===== src/rtl/load_store_unit.sv =====
`default_nettype none
// ============================================================================
// Module      : load_store_unit
// Description : Byte/half/word load-store unit driving a one-cycle word RAM;
//               sub-word stores go through a read-modify-write sequence.
//               Optional macro LSU_ERROR_EN reports misaligned requests as
//               errors instead of naturally aligning them.
// Revision    : 1.0 - initial release
// ============================================================================
module load_store_unit (
   input  logic        clk,
   input  logic        resetN,
   input  logic        reqValid,
   output logic        reqReady,
   input  logic        reqWrite,
   input  logic [1:0]  reqSize,
   input  logic        reqUnsigned,
   input  logic [31:0] reqAddress,
   input  logic [31:0] reqData,
   output logic        respValid,
   output logic [31:0] respData,
   output logic        respError,
   output logic        memEnable,
   output logic        memWriteEnable,
   output logic [31:0] memAddress,
   output logic [31:0] memDataOut,
   input  logic [31:0] memDataIn
);

   typedef enum logic [2:0] {
      IDLE    = 3'd0,
      ACCESS  = 3'd1,
      CAPTURE = 3'd2,
      WRITE   = 3'd3,
      RESP    = 3'd4
   } state_t;

   localparam logic [1:0] c_size_byte = 2'b00;
   localparam logic [1:0] c_size_half = 2'b01;
   localparam logic [1:0] c_size_word = 2'b10;
   localparam logic [1:0] c_size_ill  = 2'b11;

`ifdef LSU_ERROR_EN
   localparam logic c_error_en = 1'b1;
`else
   localparam logic c_error_en = 1'b0;
`endif

   state_t      state_q, state_d;
   logic [31:0] addr_q, addr_d;
   logic [31:0] data_q, data_d;
   logic [1:0]  size_q, size_d;
   logic        write_q, write_d;
   logic        unsigned_q, unsigned_d;
   logic        mem_en_q, mem_en_d;
   logic        mem_we_q, mem_we_d;
   logic [31:0] mem_addr_q, mem_addr_d;
   logic [31:0] mem_wdata_q, mem_wdata_d;
   logic        resp_valid_q, resp_valid_d;
   logic        resp_err_q, resp_err_d;
   logic [31:0] resp_data_q, resp_data_d;

   logic        misaligned;
   logic [1:0]  eff_size;
   logic [31:0] eff_addr;
   logic [7:0]  lane_byte;
   logic [15:0] lane_half;
   logic [31:0] load_result;
   logic [31:0] merged;

   // Request decode: alignment check and the naturally aligned fallback
   always_comb begin
      misaligned = 1'b0;
      case (reqSize)
         c_size_byte: misaligned = 1'b0;
         c_size_half: misaligned = reqAddress[0];
         c_size_word: misaligned = |reqAddress[1:0];
         default:     misaligned = 1'b1;
      endcase

      eff_size = (reqSize == c_size_ill) ? c_size_word : reqSize;

      case (eff_size)
         c_size_half: eff_addr = {reqAddress[31:1], 1'b0};
         c_size_word: eff_addr = {reqAddress[31:2], 2'b00};
         default:     eff_addr = reqAddress;
      endcase
   end

   // Lane extraction for loads and lane replacement for sub-word stores
   always_comb begin
      case (addr_q[1:0])
         2'd0:    lane_byte = memDataIn[7:0];
         2'd1:    lane_byte = memDataIn[15:8];
         2'd2:    lane_byte = memDataIn[23:16];
         default: lane_byte = memDataIn[31:24];
      endcase
      lane_half = addr_q[1] ? memDataIn[31:16] : memDataIn[15:0];

      case (size_q)
         c_size_byte: load_result = {{24{~unsigned_q & lane_byte[7]}}, lane_byte};
         c_size_half: load_result = {{16{~unsigned_q & lane_half[15]}}, lane_half};
         default:     load_result = memDataIn;
      endcase

      merged = memDataIn;
      case (size_q)
         c_size_byte: begin
            case (addr_q[1:0])
               2'd0:    merged[7:0]   = data_q[7:0];
               2'd1:    merged[15:8]  = data_q[7:0];
               2'd2:    merged[23:16] = data_q[7:0];
               default: merged[31:24] = data_q[7:0];
            endcase
         end
         c_size_half: begin
            if (addr_q[1]) merged[31:16] = data_q[15:0];
            else           merged[15:0]  = data_q[15:0];
         end
         default: merged = data_q;
      endcase
   end

   // Next-state and registered-output logic
   always_comb begin
      state_d      = state_q;
      addr_d       = addr_q;
      data_d       = data_q;
      size_d       = size_q;
      write_d      = write_q;
      unsigned_d   = unsigned_q;
      mem_en_d     = 1'b0;
      mem_we_d     = 1'b0;
      mem_addr_d   = mem_addr_q;
      mem_wdata_d  = mem_wdata_q;
      resp_valid_d = 1'b0;
      resp_err_d   = 1'b0;
      resp_data_d  = 32'd0;

      case (state_q)
         IDLE: begin
            if (reqValid) begin
               addr_d     = eff_addr;
               data_d     = reqData;
               size_d     = eff_size;
               write_d    = reqWrite;
               unsigned_d = reqUnsigned;
               if (c_error_en && misaligned) begin
                  state_d      = RESP;
                  resp_valid_d = 1'b1;
                  resp_err_d   = 1'b1;
               end else begin
                  state_d    = ACCESS;
                  mem_en_d   = 1'b1;
                  mem_addr_d = {eff_addr[31:2], 2'b00};
                  // Word stores write straight away; everything else reads first
                  if (reqWrite && (eff_size == c_size_word)) begin
                     mem_we_d    = 1'b1;
                     mem_wdata_d = reqData;
                  end
               end
            end
         end
         ACCESS: begin
            if (write_q && (size_q == c_size_word)) begin
               state_d      = RESP;
               resp_valid_d = 1'b1;
            end else begin
               state_d = CAPTURE;
            end
         end
         CAPTURE: begin
            if (write_q) begin
               state_d     = WRITE;
               mem_en_d    = 1'b1;
               mem_we_d    = 1'b1;
               mem_wdata_d = merged;
            end else begin
               state_d      = RESP;
               resp_valid_d = 1'b1;
               resp_data_d  = load_result;
            end
         end
         WRITE: begin
            state_d      = RESP;
            resp_valid_d = 1'b1;
         end
         RESP: begin
            state_d = IDLE;
         end
         default: begin
            state_d = IDLE;
         end
      endcase
   end

   always_ff @(posedge clk or negedge resetN) begin
      if (!resetN) begin
         state_q      <= IDLE;
         addr_q       <= 32'd0;
         data_q       <= 32'd0;
         size_q       <= 2'b00;
         write_q      <= 1'b0;
         unsigned_q   <= 1'b0;
         mem_en_q     <= 1'b0;
         mem_we_q     <= 1'b0;
         mem_addr_q   <= 32'd0;
         mem_wdata_q  <= 32'd0;
         resp_valid_q <= 1'b0;
         resp_err_q   <= 1'b0;
         resp_data_q  <= 32'd0;
      end else begin
         state_q      <= state_d;
         addr_q       <= addr_d;
         data_q       <= data_d;
         size_q       <= size_d;
         write_q      <= write_d;
         unsigned_q   <= unsigned_d;
         mem_en_q     <= mem_en_d;
         mem_we_q     <= mem_we_d;
         mem_addr_q   <= mem_addr_d;
         mem_wdata_q  <= mem_wdata_d;
         resp_valid_q <= resp_valid_d;
         resp_err_q   <= resp_err_d;
         resp_data_q  <= resp_data_d;
      end
   end

   assign reqReady       = (state_q == IDLE);
   assign respValid      = resp_valid_q;
   assign respData       = resp_data_q;
   assign respError      = resp_err_q;
   assign memEnable      = mem_en_q;
   assign memWriteEnable = mem_we_q;
   assign memAddress     = mem_addr_q;
   assign memDataOut     = mem_wdata_q;

endmodule
`default_nettype wire

===== config.mk =====
export PLATFORM = asap7
export DESIGN_NAME = load_store_unit
export DESIGN_NICKNAME = d
export VERILOG_FILES = /design/src/rtl/load_store_unit.sv
export SDC_FILE = /design/constraint.sdc
export NUM_CORES = 1
export LEC_CHECK = 0
export BUFFER_PORTS_ARGS = -buffer_cell BUFx2_ASAP7_75t_R
export CAP_MARGIN = 20
export CORE_ASPECT_RATIO = 0.6
export CORE_MARGIN = 1
export CORE_UTILIZATION = 40
export CORNER = BC
export DETAILED_ROUTE_END_ITERATION = 6
export GPL_TIMING_DRIVEN = 0
export HOLD_SLACK_MARGIN = 8.0
export PLACE_DENSITY = 0.69
export RECOVER_POWER = 50
export SLEW_MARGIN = 20
export SYNTH_ARGS = -nofsm -noshare
export SYNTH_HDL_FRONTEND = slang
export SYNTH_SLANG_ARGS = --single-unit

===== constraint.sdc =====
# times in ps, capacitances in fF
create_clock -name clk -period 252 [get_ports clk]
set_input_delay 25.2 -clock clk [delete_from_list [all_inputs] [get_ports clk]]
set_output_delay 25.2 -clock clk [all_outputs]
set_load 0.5 [all_outputs]

* Word-level counts from Yosys, hierarchy flattened
Cells that the tools add are included.
** Cells by class
- Bitwise operators :: 3
- Reduce and logical (&&, ||, !) cells :: 9
- Eq/ne operators :: 13
- Mux-type cells :: 31
** Operator list (count)
- 32-bit case mux with 2 select lines :: 3
- 32-bit two-way mux :: 5
- 16-bit two-way mux :: 3
- 8-bit two-way mux :: 4
- 8-bit case mux with 3 select lines :: 1
- 3-bit case mux with 4 select lines :: 1
- 3-bit two-way mux :: 3
- 2-bit equality test, second input constant :: 4
- 2-bit by 1-bit equality test with 1-bit output, second input constant :: 3
- 3-bit by 2-bit equality test with 1-bit output, second input constant :: 2
- 1-bit two-way mux :: 6
- 2-bit logical NOT :: 2
- 2-bit != test, second input constant :: 2
- 1-bit case mux with 2 select lines :: 2
- 2-bit case mux with 2 select lines :: 1
- 4-bit AND reduction :: 1
- 3-bit by 1-bit equality test with 1-bit output, second input constant :: 1
- 3-bit logical NOT :: 1
- 1-bit case mux with 3 select lines :: 1
- 3-bit OR reduction :: 1
- 1-bit bitwise AND :: 2
- 1-bit logical AND :: 2
- 2-bit two-way mux :: 1
- 2-bit by 1-bit != test with 1-bit output, second input constant :: 1
- 3 further kinds :: 3
** Storage, ports and cells
- Output and inout port bits :: 101
- Word-level logic and storage cells :: 68
- Input port bits :: 103
- Bits in registers :: 138

* Logic depth before layout (Yosys ltp)
Gate-level depths: netlist of run 1.
- Depth in word-level cells :: 7
- Depth in mapped cells :: 8
- Gate-level depth less buffers :: 5

* Least setup slack after synthesis of run 1
OpenSTA, ideal clock, no wires.
- Path type :: flip-flop to flip-flop
- From :: register state_q[1]
- To :: register mem_wdata_q[10] (netlist: memDataOut[10])
- Clock period less this slack :: 196.8 ps
- Cell stages (with the launch flop) :: 8
- Arrival :: 181.4 ps
- Setup slack :: 55.2 ps
- Path through :: DFFASRHQNx1 > INVx1 > AND3x1 > AO32x1 > BUFx2 > BUFx2 > OAI21x1 > OAI22x1
** On the way
- Longest elaborated chain between the ends :: 3
- Elaborated cells between the ends (all ways) :: 8
- Classes of those cells :: 4 x eq/ne; 1 x mux; 3 x reduce/logical
** RTL lines
- start, declared :: line 49 : state_t state_q, state_d;
- start signal, assigned :: line 213 : state_q <= state_d;
- 3-bit by 2-bit equality test with 1-bit output / 3-bit logical NOT (equally long branches) :: line 140 : case (state_q)
- 2-bit != test (no source line) (tied with other cells)
- 4-bit AND reduction (no source line)
- end signal, assigned :: line 222 : mem_wdata_q <= mem_wdata_d;
- end, declared :: line 58 : logic [31:0] mem_wdata_q, mem_wdata_d;
Parallel ways exist; a longest one is shown, timed or not.
A chain may end at the register's enable or synchronous reset.

* Worst setup path after layout of run 1
- From :: register state_q[1]
- To :: register mem_wdata_q[15] (netlist: memDataOut[15])
The elaborated chain is that of the path after synthesis.

==> results.ini, run 1 <==
[status]
outcome = complete, no violations

[synth]
syn_avg_cell_area_um2 = 0.1395
yosys_warnings = 1
yosysTopAreaCell = DFFASRHQNx1
synth_top_area_share = 0.4628
synthCells = 810
synthArstFlopShare = 1.000
yosys-top-cells-area = DFFASRHQNx1, AO21x1, OA211x2
synthFlopType = DFFASRHQNx1
yosysSeqAreaShare = 0.4628
yosysUniqueCellTypes = 34
synth-seq-cells = 138
syn_area_um2 = 113.0

[worst_setup_path]
crit_path_end_kind = flop
crit_chain = INVx1 -> AND3x2 -> AO32x1 -> BUFx2 -> BUFx6f -> BUFx12f -> OAI21x1 -> BUFx2 -> OAI22x1 -> BUFx2
path_common_cell = BUFx2
reg2reg_depth = 10
critPathLaunchType = flop
critPathCapture = memDataOut[15]
arrival_ps = 300
worst_path_max_delay_cell = DFFASRHQNx1
crit_fanout = 10
reg2reg_from = state_q[1]
critPathLaunch = state_q[1]
max_stage_delay_ps = 50
crit_type = flop to flop
crit_required_ps = 308
r2r_end = memDataOut[15]
r2r_slack_ps = 8

[sta]
period_share = 0.9698
setup_viol = 0
drv_slew = 0
relSlewSlack = 0.3091
rsz0062_at_grt = no
skew_ps = 25.71
min_period_ps = 244.4
max_clock_freq_ghz = 4.092
hold_viol = 0
timing.hold.ws_ps = 8.453
worst_pin_slew_ps = 221.1
finalSetupTns_ps = 0
timing.final.ws_setup_ps = 7.622

[detailed_routing]
vias_per_cell = 6.799
firstDrtPassIters = 4
drtIter0Drc = 254
ant_nets = 0
drc = 0
wire_per_inst_um = 2.273
wirelength_um = 3646
vias = 10910

[placed_design]
place_congestion = 0.6161
dp_slack_ps = 32.20
hpwl_um = 2572
placement.io_buffers = 199
placed_area_um2 = 137.0
post-place-cells = 1244

[grt]
grt_use_m3 = 0.2106
grt_pass1_vias = 9601
grt_max_degree = 56
track_usage = 0.1207
grt-ovfl-total = 0
grtUsagem2 = 0.2966
grt_pass1_wl_um = 5289
top_usage_layer = M2
grt_util_m4 = 0.05702

[die]
rows = 47
dieArea_um2 = 356.0
die_w_um = 23.70
start_util = 0.4113
fp.dieH_um = 15.02
num_io_pins = 204
coreArea_um2 = 274.8

[pwr]
p_seq_frac = 0.276
leakage_nw = 87.06
power_frac_clock = 0.211
power_switching_mw = 2.044
internal_power_mw = 3.319
sw_frac_of_total = 0.3811
power_density_nw_per_um2 = 32030
ir_worst_vdd_mv = 13.17
finalPower_mw = 5.363
p_comb_frac = 0.513

[cts]
cts_inserted_buffers = 17
clock_latency_ps = 77
root_buffer = BUFx8
clk_pin_slew_ps = 11
h-tree-depth = 4
cts_tree = done
cts_max_path_buffers = 2
cts_sinks = 138

[final_layout]
final_core_util = 0.6093
fillers = 1517
fin_nets = 1600
n_antenna_cell = 0
stdcell_count = 1604
final_area_um2 = 167.4
area_growth_pct = 48.13
drive_above_1_share = 0.5192

[hold_path]
holdCritPathClass = input pin to flop

[job]
cap_violations = 0

state kept, by name, indices dropped and copies added (netlist names):
name,count
data_q,32
memDataOut,32
respData,32
memAddress,30
state_q,3
addr_q,2
size_q,2
memEnable,1
memWriteEnable,1
respValid,1
unsigned_q,1
write_q,1
worst max-delay path, delay by kind of cell, from the launching register on:
kind | cells | cell delay [ps]
AOI/OAI and AO/OA | 3 | 41
DFF | 1 | 50
buffers and inverters | 6 | 99
and+or+nand+nor | 1 | 30
power groups by stage:
stage / combinational [mW] / sequential [mW] / clock, mW
4_1_cts: 2.68 / 1.48 / 1.12
3_5_place_dp: 2.40 / 1.49 / 0
3_3_place_gp: 2.38 / 1.49 / 0
5_1_grt: 2.86 / 1.50 / 1.17
6_report: 2.75 / 1.48 / 1.13
2_1_floorplan: 1.80 / 1.45 / 0
worst min-delay path by stage:
stage,from,to,slack [ps],cells after the start
after floorplan,resetN,addr_q[0],8,0
after global placement,memDataOut[31],memDataOut[31],38,1
after detailed placement,resetN,respData[2],37,1
after CTS,memDataIn[0],respData[0],-11,2
after global routing,memDataIn[13],respData[13],8,5
final,memDataIn[17],memDataOut[17],8,6
cells by family (layout without fill, tap and decap cells):
logic type / count (synthesis) / count (layout) / synth area share
DFF: 138 / 138 / 0.4628
other: 2 / 141 / 0.0007740
buffers and inverters: 203 / 764 / 0.1059
AOI/OAI and AO/OA: 322 / 322 / 0.3159
and+or+nand+nor: 145 / 145 / 0.1146
area by class of cell:
type,count,area [um^2],share of cell area
Buffer,70,6.167,0.03684
Clock inverter,13,1.123,0.006706
Sequential cell,138,52.31,0.3125
Clock buffer,19,5.774,0.03449
Timing Repair Buffer,530,38.68,0.2310
Multi-Input combinational cell,467,48.67,0.2907
Tap cell,94,2.741,0.01637
Inverter,132,5.788,0.03457
Tie cell,141,6.167,0.03684
synth_stat cells (2+ instances only):
master	number
DFFASRHQNx1	138
INVx1	131
AO21x1	86
OA211x2	63
BUFx2	56
OAI21x1	54
OA21x2	49
AND3x1	42
NOR2x1	34
OAI22x1	33
AND2x2	24
AOI21x1	17
OR3x1	17
AO22x1	14
NAND2x1	12
OR2x2	10
BUFx3	6
BUFx12f	3
BUFx4f	3
BUFx6f	3
OR4x1	2
metal layers:
metal / wire, um / vias up
M5: 150 / 2
M2: 1349 / 5864
M1: - / 3977
M7: 0 / -
M4: 555 / 145
M6: 0 / 0
M3: 1590 / 918
layout by cell type, fill, tap and decap left out, drive strengths merged, types with 12 or more instances in the layout:
| master | count |
|---|---|
| AND2 | 24 |
| TIEHI | 138 |
| BUF | 619 |
| OAI22 | 33 |
| OA21 | 49 |
| OR3 | 17 |
| OAI21 | 54 |
| INV | 145 |
| AO22 | 14 |
| AO21 | 87 |
| NAND2 | 12 |
| NOR2 | 34 |
| OA211 | 63 |
| AND3 | 43 |
| AOI21 | 17 |
| DFFASRHQN | 138 |
what timing repair did:
action,4_1_cts,5_1_grt
endpoints found under the setup margin,0,12
gates resized for setup,0,4
hold endpoints to repair,173,71
setup buffers,0,1
hold buffers,256,72
Note: power is estimated with default switching activity, not from simulation.
==> run 2, diff against run 1 <==
--- a/config.mk
+++ b/config.mk
@@ -11,6 +11,7 @@
 export CORE_MARGIN = 1
 export CORE_UTILIZATION = 40
 export CORNER = BC
+export CTS_BUF_LIST = BUFx4_ASAP7_75t_R BUFx8_ASAP7_75t_R BUFx16f_ASAP7_75t_R
 export DETAILED_ROUTE_END_ITERATION = 6
 export GPL_TIMING_DRIVEN = 0
 export HOLD_SLACK_MARGIN = 8.0
==> constraint.sdc (replaced) <==
# times in ps, capacitances in fF
create_clock -name clk -period 293 [get_ports clk]
set_input_delay 14.65 -clock clk [delete_from_list [all_inputs] [get_ports clk]]
set_output_delay 14.65 -clock clk [all_outputs]
set_load 0.5 [all_outputs]
==> results.ini, run 2 (synthesized netlist as in run 1, its figures left out) <==
[placed_design]
placed_area_um2 = 137.0  ; unchanged
hpwl_um = 2572  ; unchanged
place_congestion = 0.6161  ; unchanged
post-place-cells = 1244  ; unchanged
placement.io_buffers = 199  ; unchanged

[worst_setup_path]
r2r_slack_ps = 28  ; +21 ps
critPathLaunchType = flop
reg2reg_depth = 9  ; -1
crit_required_ps = 337  ; +30 ps
crit_buf_inv = 5  ; -1
crit_type = flop to flop
worst_path_max_delay_cell = DFFASRHQNx1
crit_path_end_kind = flop
max_stage_delay_ps = 50  ; about the same
crit_fanout = 10  ; unchanged
crit_chain = INVx1 -> AND3x1 -> AO32x1 -> BUFx2 -> BUFx2 -> OAI21x1 -> BUFx2 -> OAI22x1 -> BUFx2
r2r_end = memDataOut[6]
arrival_ps = 309  ; +9 ps
path_common_cell = BUFx2
critical-path-top-delay-family = buffers and inverters
reg2reg_from = state_q[1]

[detailed_routing]
wl_m3_um = 1702  ; +7.0%
wire_per_inst_um = 2.244  ; -1.3%
firstDrtPassIters = 4  ; unchanged
top_layer = M6
wl_m4_um = 585  ; +5.4%
drc = 0  ; unchanged
wirelength_um = 3795  ; +4.1%
m2Wirelength_um = 1343  ; -0.44%
drtIter0Drc = 255  ; +0.39%
vias = 11330  ; +3.9%
ant_nets = 0  ; unchanged
vias_per_cell = 6.700  ; -1.5%

[cts]
cts_max_path_buffers = 2  ; unchanged
root_buffer = BUFx8
cts_setup_buffers = 0  ; unchanged
clk_pin_slew_ps = 12  ; about the same
cts_inserted_buffers = 17  ; unchanged
post_cts_resized = 0  ; unchanged
cts_sinks = 138  ; unchanged
cts_tree = done
h-tree-depth = 4  ; unchanged
clock_latency_ps = 79  ; about the same

[final_layout]
stdcell_count = 1691  ; +5.4%
register_area_um2 = 52.31  ; unchanged
n_antenna_cell = 0  ; unchanged
final_area_um2 = 173.3  ; +3.5%
multi_input_area_um2 = 48.65  ; about the same
fin_nets = 1687  ; +5.4%
drive_above_1_share = 0.5448  ; +0.02557
fillers = 1502  ; -0.99%
area_growth_pct = 53.35
final_cell_mix = BUFx2, DFFASRHQNx1, TIEHIx1, INVx1, AO21x1
layout_commonest_cell = BUFx2

[sta]
finalSetupTns_ps = 0  ; unchanged
max_clock_freq_ghz = 3.780  ; -7.6%
relSlewSlack = 0.2834  ; -0.02563
min_period_ps = 264.6  ; +20.21 ps
skew_ps = 26.44  ; +0.7275 ps
timing.hold.ws_ps = 5.063  ; -3.389 ps
rsz0062_at_grt = no
hold_viol = 0  ; unchanged
worst_pin_slew_ps = 229.3  ; +8.203 ps
period_share = 0.9030  ; -0.06673
setup_viol = 0  ; unchanged
drv_slew = 0  ; unchanged

[grt]
grt_pass1_vias = 9644  ; +0.45%
track_usage = 0.1221  ; +0.001360
grt-ovfl-total = 0  ; unchanged
grt_max_degree = 56  ; unchanged
grt_pass1_wl_um = 5351  ; +1.2%

[die]
fp.dieH_um = 15.02  ; unchanged
die_w_um = 23.70  ; unchanged
start_util = 0.4113  ; unchanged
num_io_pins = 204  ; unchanged
rows = 47  ; unchanged
coreArea_um2 = 274.8  ; unchanged
dieArea_um2 = 356.0  ; unchanged

[job]
cap_violations = 0  ; unchanged

[pwr]
leakage_nw = 90.58  ; +4.0%
power_density_nw_per_um2 = 27090  ; -15%
ir_worst_vdd_mv = 11.14  ; -15%

[status]
outcome = complete, no violations

[hold_path]
holdCritPathClass = input pin to async pin

==> run 2: cell types whose count changed in the layout (fill, tap and decap cells not counted) <==
cell	previous run	this run
BUFx3	8	6
BUFx4f	4	3
AND3x1	41	42
BUFx12	2	0
BUFx2	581	671
AND3x2	1	0
INVx2	1	3
==> run 2: worst max-delay path by stage <==
| stage | startpoint | endpoint | slack, ps | cells after the start |
|---|---|---|---|---|
| floorplan | state_q[1] | memDataOut[10] | 96 | 7 |
| global placement | state_q[1] | memDataOut[30] | 77 | 8 |
| detailed placement | state_q[1] | memDataOut[30] | 73 | 8 |
| CTS | state_q[1] | memDataOut[27] | 44 | 10 |
| global route | state_q[1] | memDataOut[6] | 21 | 9 |
| finish | state_q[1] | memDataOut[6] | 28 | 9 |
==> run 2: power breakdown <==
group	switching, mW	internal, mW
Sequential	0.204	1.07
Combinational	1.23	1.25
Clock	0.365	0.572
Total	1.80	2.90
==> run 2: worst register-to-register path, delay by kind of cell, from the launching register on <==
family	cells	stage delay, ps
flip-flops	1	50
AND/OR/NAND/NOR	1	33
AO/OA/AOI/OAI	3	57
buffers and inverters	5	94
==> run 2: area by class of cell <==
| type | count | share of cell area |
|---|---|---|
| well taps | 94 | 0.01581 |
| clock inverters | 15 | 0.007150 |
| repair buffers | 616 | 0.2593 |
| inverters | 132 | 0.03340 |
| multi-input cells | 467 | 0.2807 |
| clock buffers | 17 | 0.03062 |
| flip-flops and latches | 138 | 0.3018 |
| tie cells | 141 | 0.03558 |
| plain buffers | 71 | 0.03567 |
==> run 2: timing repair <==
item	CTS	global route
hold endpoints to repair	263	95
hold buffers	257	158
setup endpoints to repair	0	0
==> run 2: metal layers <==
metal / global-route usage / vias up
M7: 0 / -
M6: 0 / 0
M5: 0.03527 / 8
M4: 0.05800 / 155
M3: 0.2149 / 935
M2: 0.2969 / 6080
M1: - / 4151
==> run 2: per-stage QoR <==
step / utilization / worst slack (ps) / power (mW)
2_1_floorplan: - / 96.19 / 2.795
4_1_cts: 0.5907 / 44.38 / 4.532
3_5_place_dp: 0.4986 / 73.20 / 3.343
3_3_place_gp: 0.4962 / 76.75 / 3.329
6_report: 0.6308 / 28.41 / 4.695
5_1_grt: 0.6308 / 21.24 / 4.832
==> run 3, diff against run 2 <==
--- a/config.mk
+++ b/config.mk
@@ -11,7 +11,7 @@
 export CORE_MARGIN = 1
 export CORE_UTILIZATION = 40
 export CORNER = BC
-export CTS_BUF_LIST = BUFx4_ASAP7_75t_R BUFx8_ASAP7_75t_R BUFx16f_ASAP7_75t_R
+export CTS_BUF_LIST = BUFx16f_ASAP7_75t_R
 export DETAILED_ROUTE_END_ITERATION = 6
 export GPL_TIMING_DRIVEN = 0
 export HOLD_SLACK_MARGIN = 8.0
==> constraint.sdc (replaced) <==
# times in ps, capacitances in fF
create_clock -name clk -period 293 [get_ports clk]
set_input_delay 29.3 -clock clk [delete_from_list [all_inputs] [get_ports clk]]
set_output_delay 29.3 -clock clk [all_outputs]
set_load 1 [all_outputs]
==> results.ini, run 3 (synthesized netlist as in run 1, its figures left out) <==
[final_layout]
final_cell_mix = BUFx2, DFFASRHQNx1, TIEHIx1, INVx1, AO21x1
n_antenna_cell = 0  ; unchanged
drive_above_1_share = 0.4701  ; -0.07465
layout_commonest_cell = BUFx2
area_growth_pct = 38.97
fin_nets = 1462  ; -13%
fillers = 1475  ; -1.8%

[die]
die_w_um = 23.70  ; unchanged
rows = 47  ; unchanged
fp.dieH_um = 15.02  ; unchanged
start_util = 0.4113  ; unchanged
dieArea_um2 = 356.0  ; unchanged
num_io_pins = 204  ; unchanged
coreArea_um2 = 274.8  ; unchanged

[grt]
grt-ovfl-total = 0  ; unchanged
grt_pass1_vias = 8896  ; -7.8%
grt_pass1_wl_um = 5008  ; -6.4%
track_usage = 0.1147  ; -0.007372
grt_max_degree = 56  ; unchanged

[detailed_routing]
wl_m3_um = 1429  ; -16%
vias_per_cell = 6.973  ; +4.1%
firstDrtPassIters = 4  ; unchanged
m2Wirelength_um = 1337  ; -0.45%
ant_nets = 0  ; unchanged
drtIter0Drc = 246  ; -3.5%
top_layer = M6
wire_per_inst_um = 2.354  ; +4.9%
wl_m4_um = 523  ; -11%
wirelength_um = 3451  ; -9.1%
vias = 10220  ; -9.8%
drc = 0  ; unchanged

[worst_setup_path]
critPathLaunch = state_q[2]
critPathLaunchType = flop
crit_required_ps = 264  ; -74 ps
reg2reg_from = addr_q[1]
crit_type = flop to output port
crit_fanout = 10  ; unchanged
crit_path_end_kind = output port
arrival_ps = 217  ; -92 ps

[sta]
hold_viol = 0  ; unchanged
worst_pin_slew_ps = 227.4  ; -1.903 ps
min_period_ps = 246.5  ; -18.07 ps
max_clock_freq_ghz = 4.057  ; +7.3%
skew_ps = 24.64  ; -1.804 ps
finalSetupTns_ps = 0  ; unchanged
drv_slew = 0  ; unchanged
rsz0062_at_grt = no
setup_viol = 0  ; unchanged
relSlewSlack = 0.2894  ; +0.005947
period_share = 0.8414  ; -0.06167

[pwr]
p_seq_frac = 0.289  ; +0.017
finalPower_mw = 4.409  ; -6.1%
sw_frac_of_total = 0.3932  ; +0.01049
power_density_nw_per_um2 = 28070  ; +3.6%
internal_power_mw = 2.675  ; -7.7%
power_switching_mw = 1.733  ; -3.5%
ir_worst_vdd_mv = 10.16  ; -8.8%
leakage_nw = 79.72  ; -12%
power_frac_clock = 0.212  ; +0.012
p_comb_frac = 0.499  ; -0.029

[status]
outcome = complete, no violations

[placed_design]
place_congestion = 0.6161  ; unchanged
placement.io_buffers = 199  ; unchanged
hpwl_um = 2572  ; unchanged

[cts]
h-tree-depth = 4  ; unchanged
cts_sinks = 138  ; unchanged
cts_setup_buffers = 0  ; unchanged
cts_inserted_buffers = 17  ; unchanged
root_buffer = BUFx16f
clock_latency_ps = 66  ; -12 ps
clk_pin_slew_ps = 10  ; -2 ps
cts_max_path_buffers = 2  ; unchanged
cts_tree = done

[job]
cap_violations = 0  ; unchanged

[hold_path]
holdCritPathClass = input pin to flop
worstHoldStart = reqAddress[26]

-- run 3: cell type report --
class	instances	area, um^2	share of cell area
timing repair buffer	391	28.53	0.1817
tap	94	2.741	0.01745
sequential	138	52.31	0.3331
clock inverter	15	1.239	0.007890
multi-input combinational	467	48.65	0.3098
inverter	132	5.788	0.03685
buffer	71	6.182	0.03936
clock buffer	17	5.453	0.03472
tie	141	6.167	0.03926
-- run 3: final timing paths --
check                                 end  slack [ps]  depth (start not counted)
max                              reqReady          46                          4
min                        memAddress[26]           8                          4
min reg2reg                 memDataOut[1]          39                          1
min in group asynchronous     respData[2]          31                          4
max in group asynchronous  memDataOut[24]         197                          4
max reg2reg                  respData[11]          53                          7
-- run 3: power by group through the flow --
stage / logic [mW] / registers (mW) / clock network (mW)
after floorplan: 1.58 / 1.25 / 0
after global placement: 2.08 / 1.28 / 0
after detailed placement: 2.10 / 1.28 / 0
after CTS: 2.15 / 1.27 / 0.930
after global routing: 2.29 / 1.29 / 0.970
final: 2.20 / 1.27 / 0.936
-- run 3: per-stage QoR --
stage / instance area (um^2) / hold slack [ps] / instances / utilization / setup slack [ps]
2_1_floorplan: 119.1 / 12.40 / 949 / - / 96.19
3_3_place_gp: 136.4 / 38.37 / 1242 / 0.4962 / 76.75
3_5_place_dp: 137.0 / 38.43 / 1244 / 0.4986 / 73.20
4_1_cts: 152.2 / 8.692 / 1392 / 0.5538 / 55.33
5_1_grt: 157.1 / 8.187 / 1466 / 0.5716 / 38.54
6_report: 157.1 / 8.119 / 1466 / 0.5716 / 46.48
-- run 3: worst max-delay path: stages (launching register included) --
cell,delay (ps)
DFFASRHQNx1,52
AND3x4,31
BUFx2,24
BUFx2,28
BUFx2,20
-- run 3: repair_timing --
item | 4_1_cts | 5_1_grt
resized for setup | 0 | 0
endpoints found under the hold margin | 137 | 75
hold buffers | 116 | 74
endpoints found under the setup margin | 0 | 0
-- run 3: metal layers --
metal	GRT usage	up-vias
M1	-	3701
M2	0.2937	5519
M3	0.1877	855
M4	0.05507	144
M5	0.03527	4
M6	0	0
M7	0	-
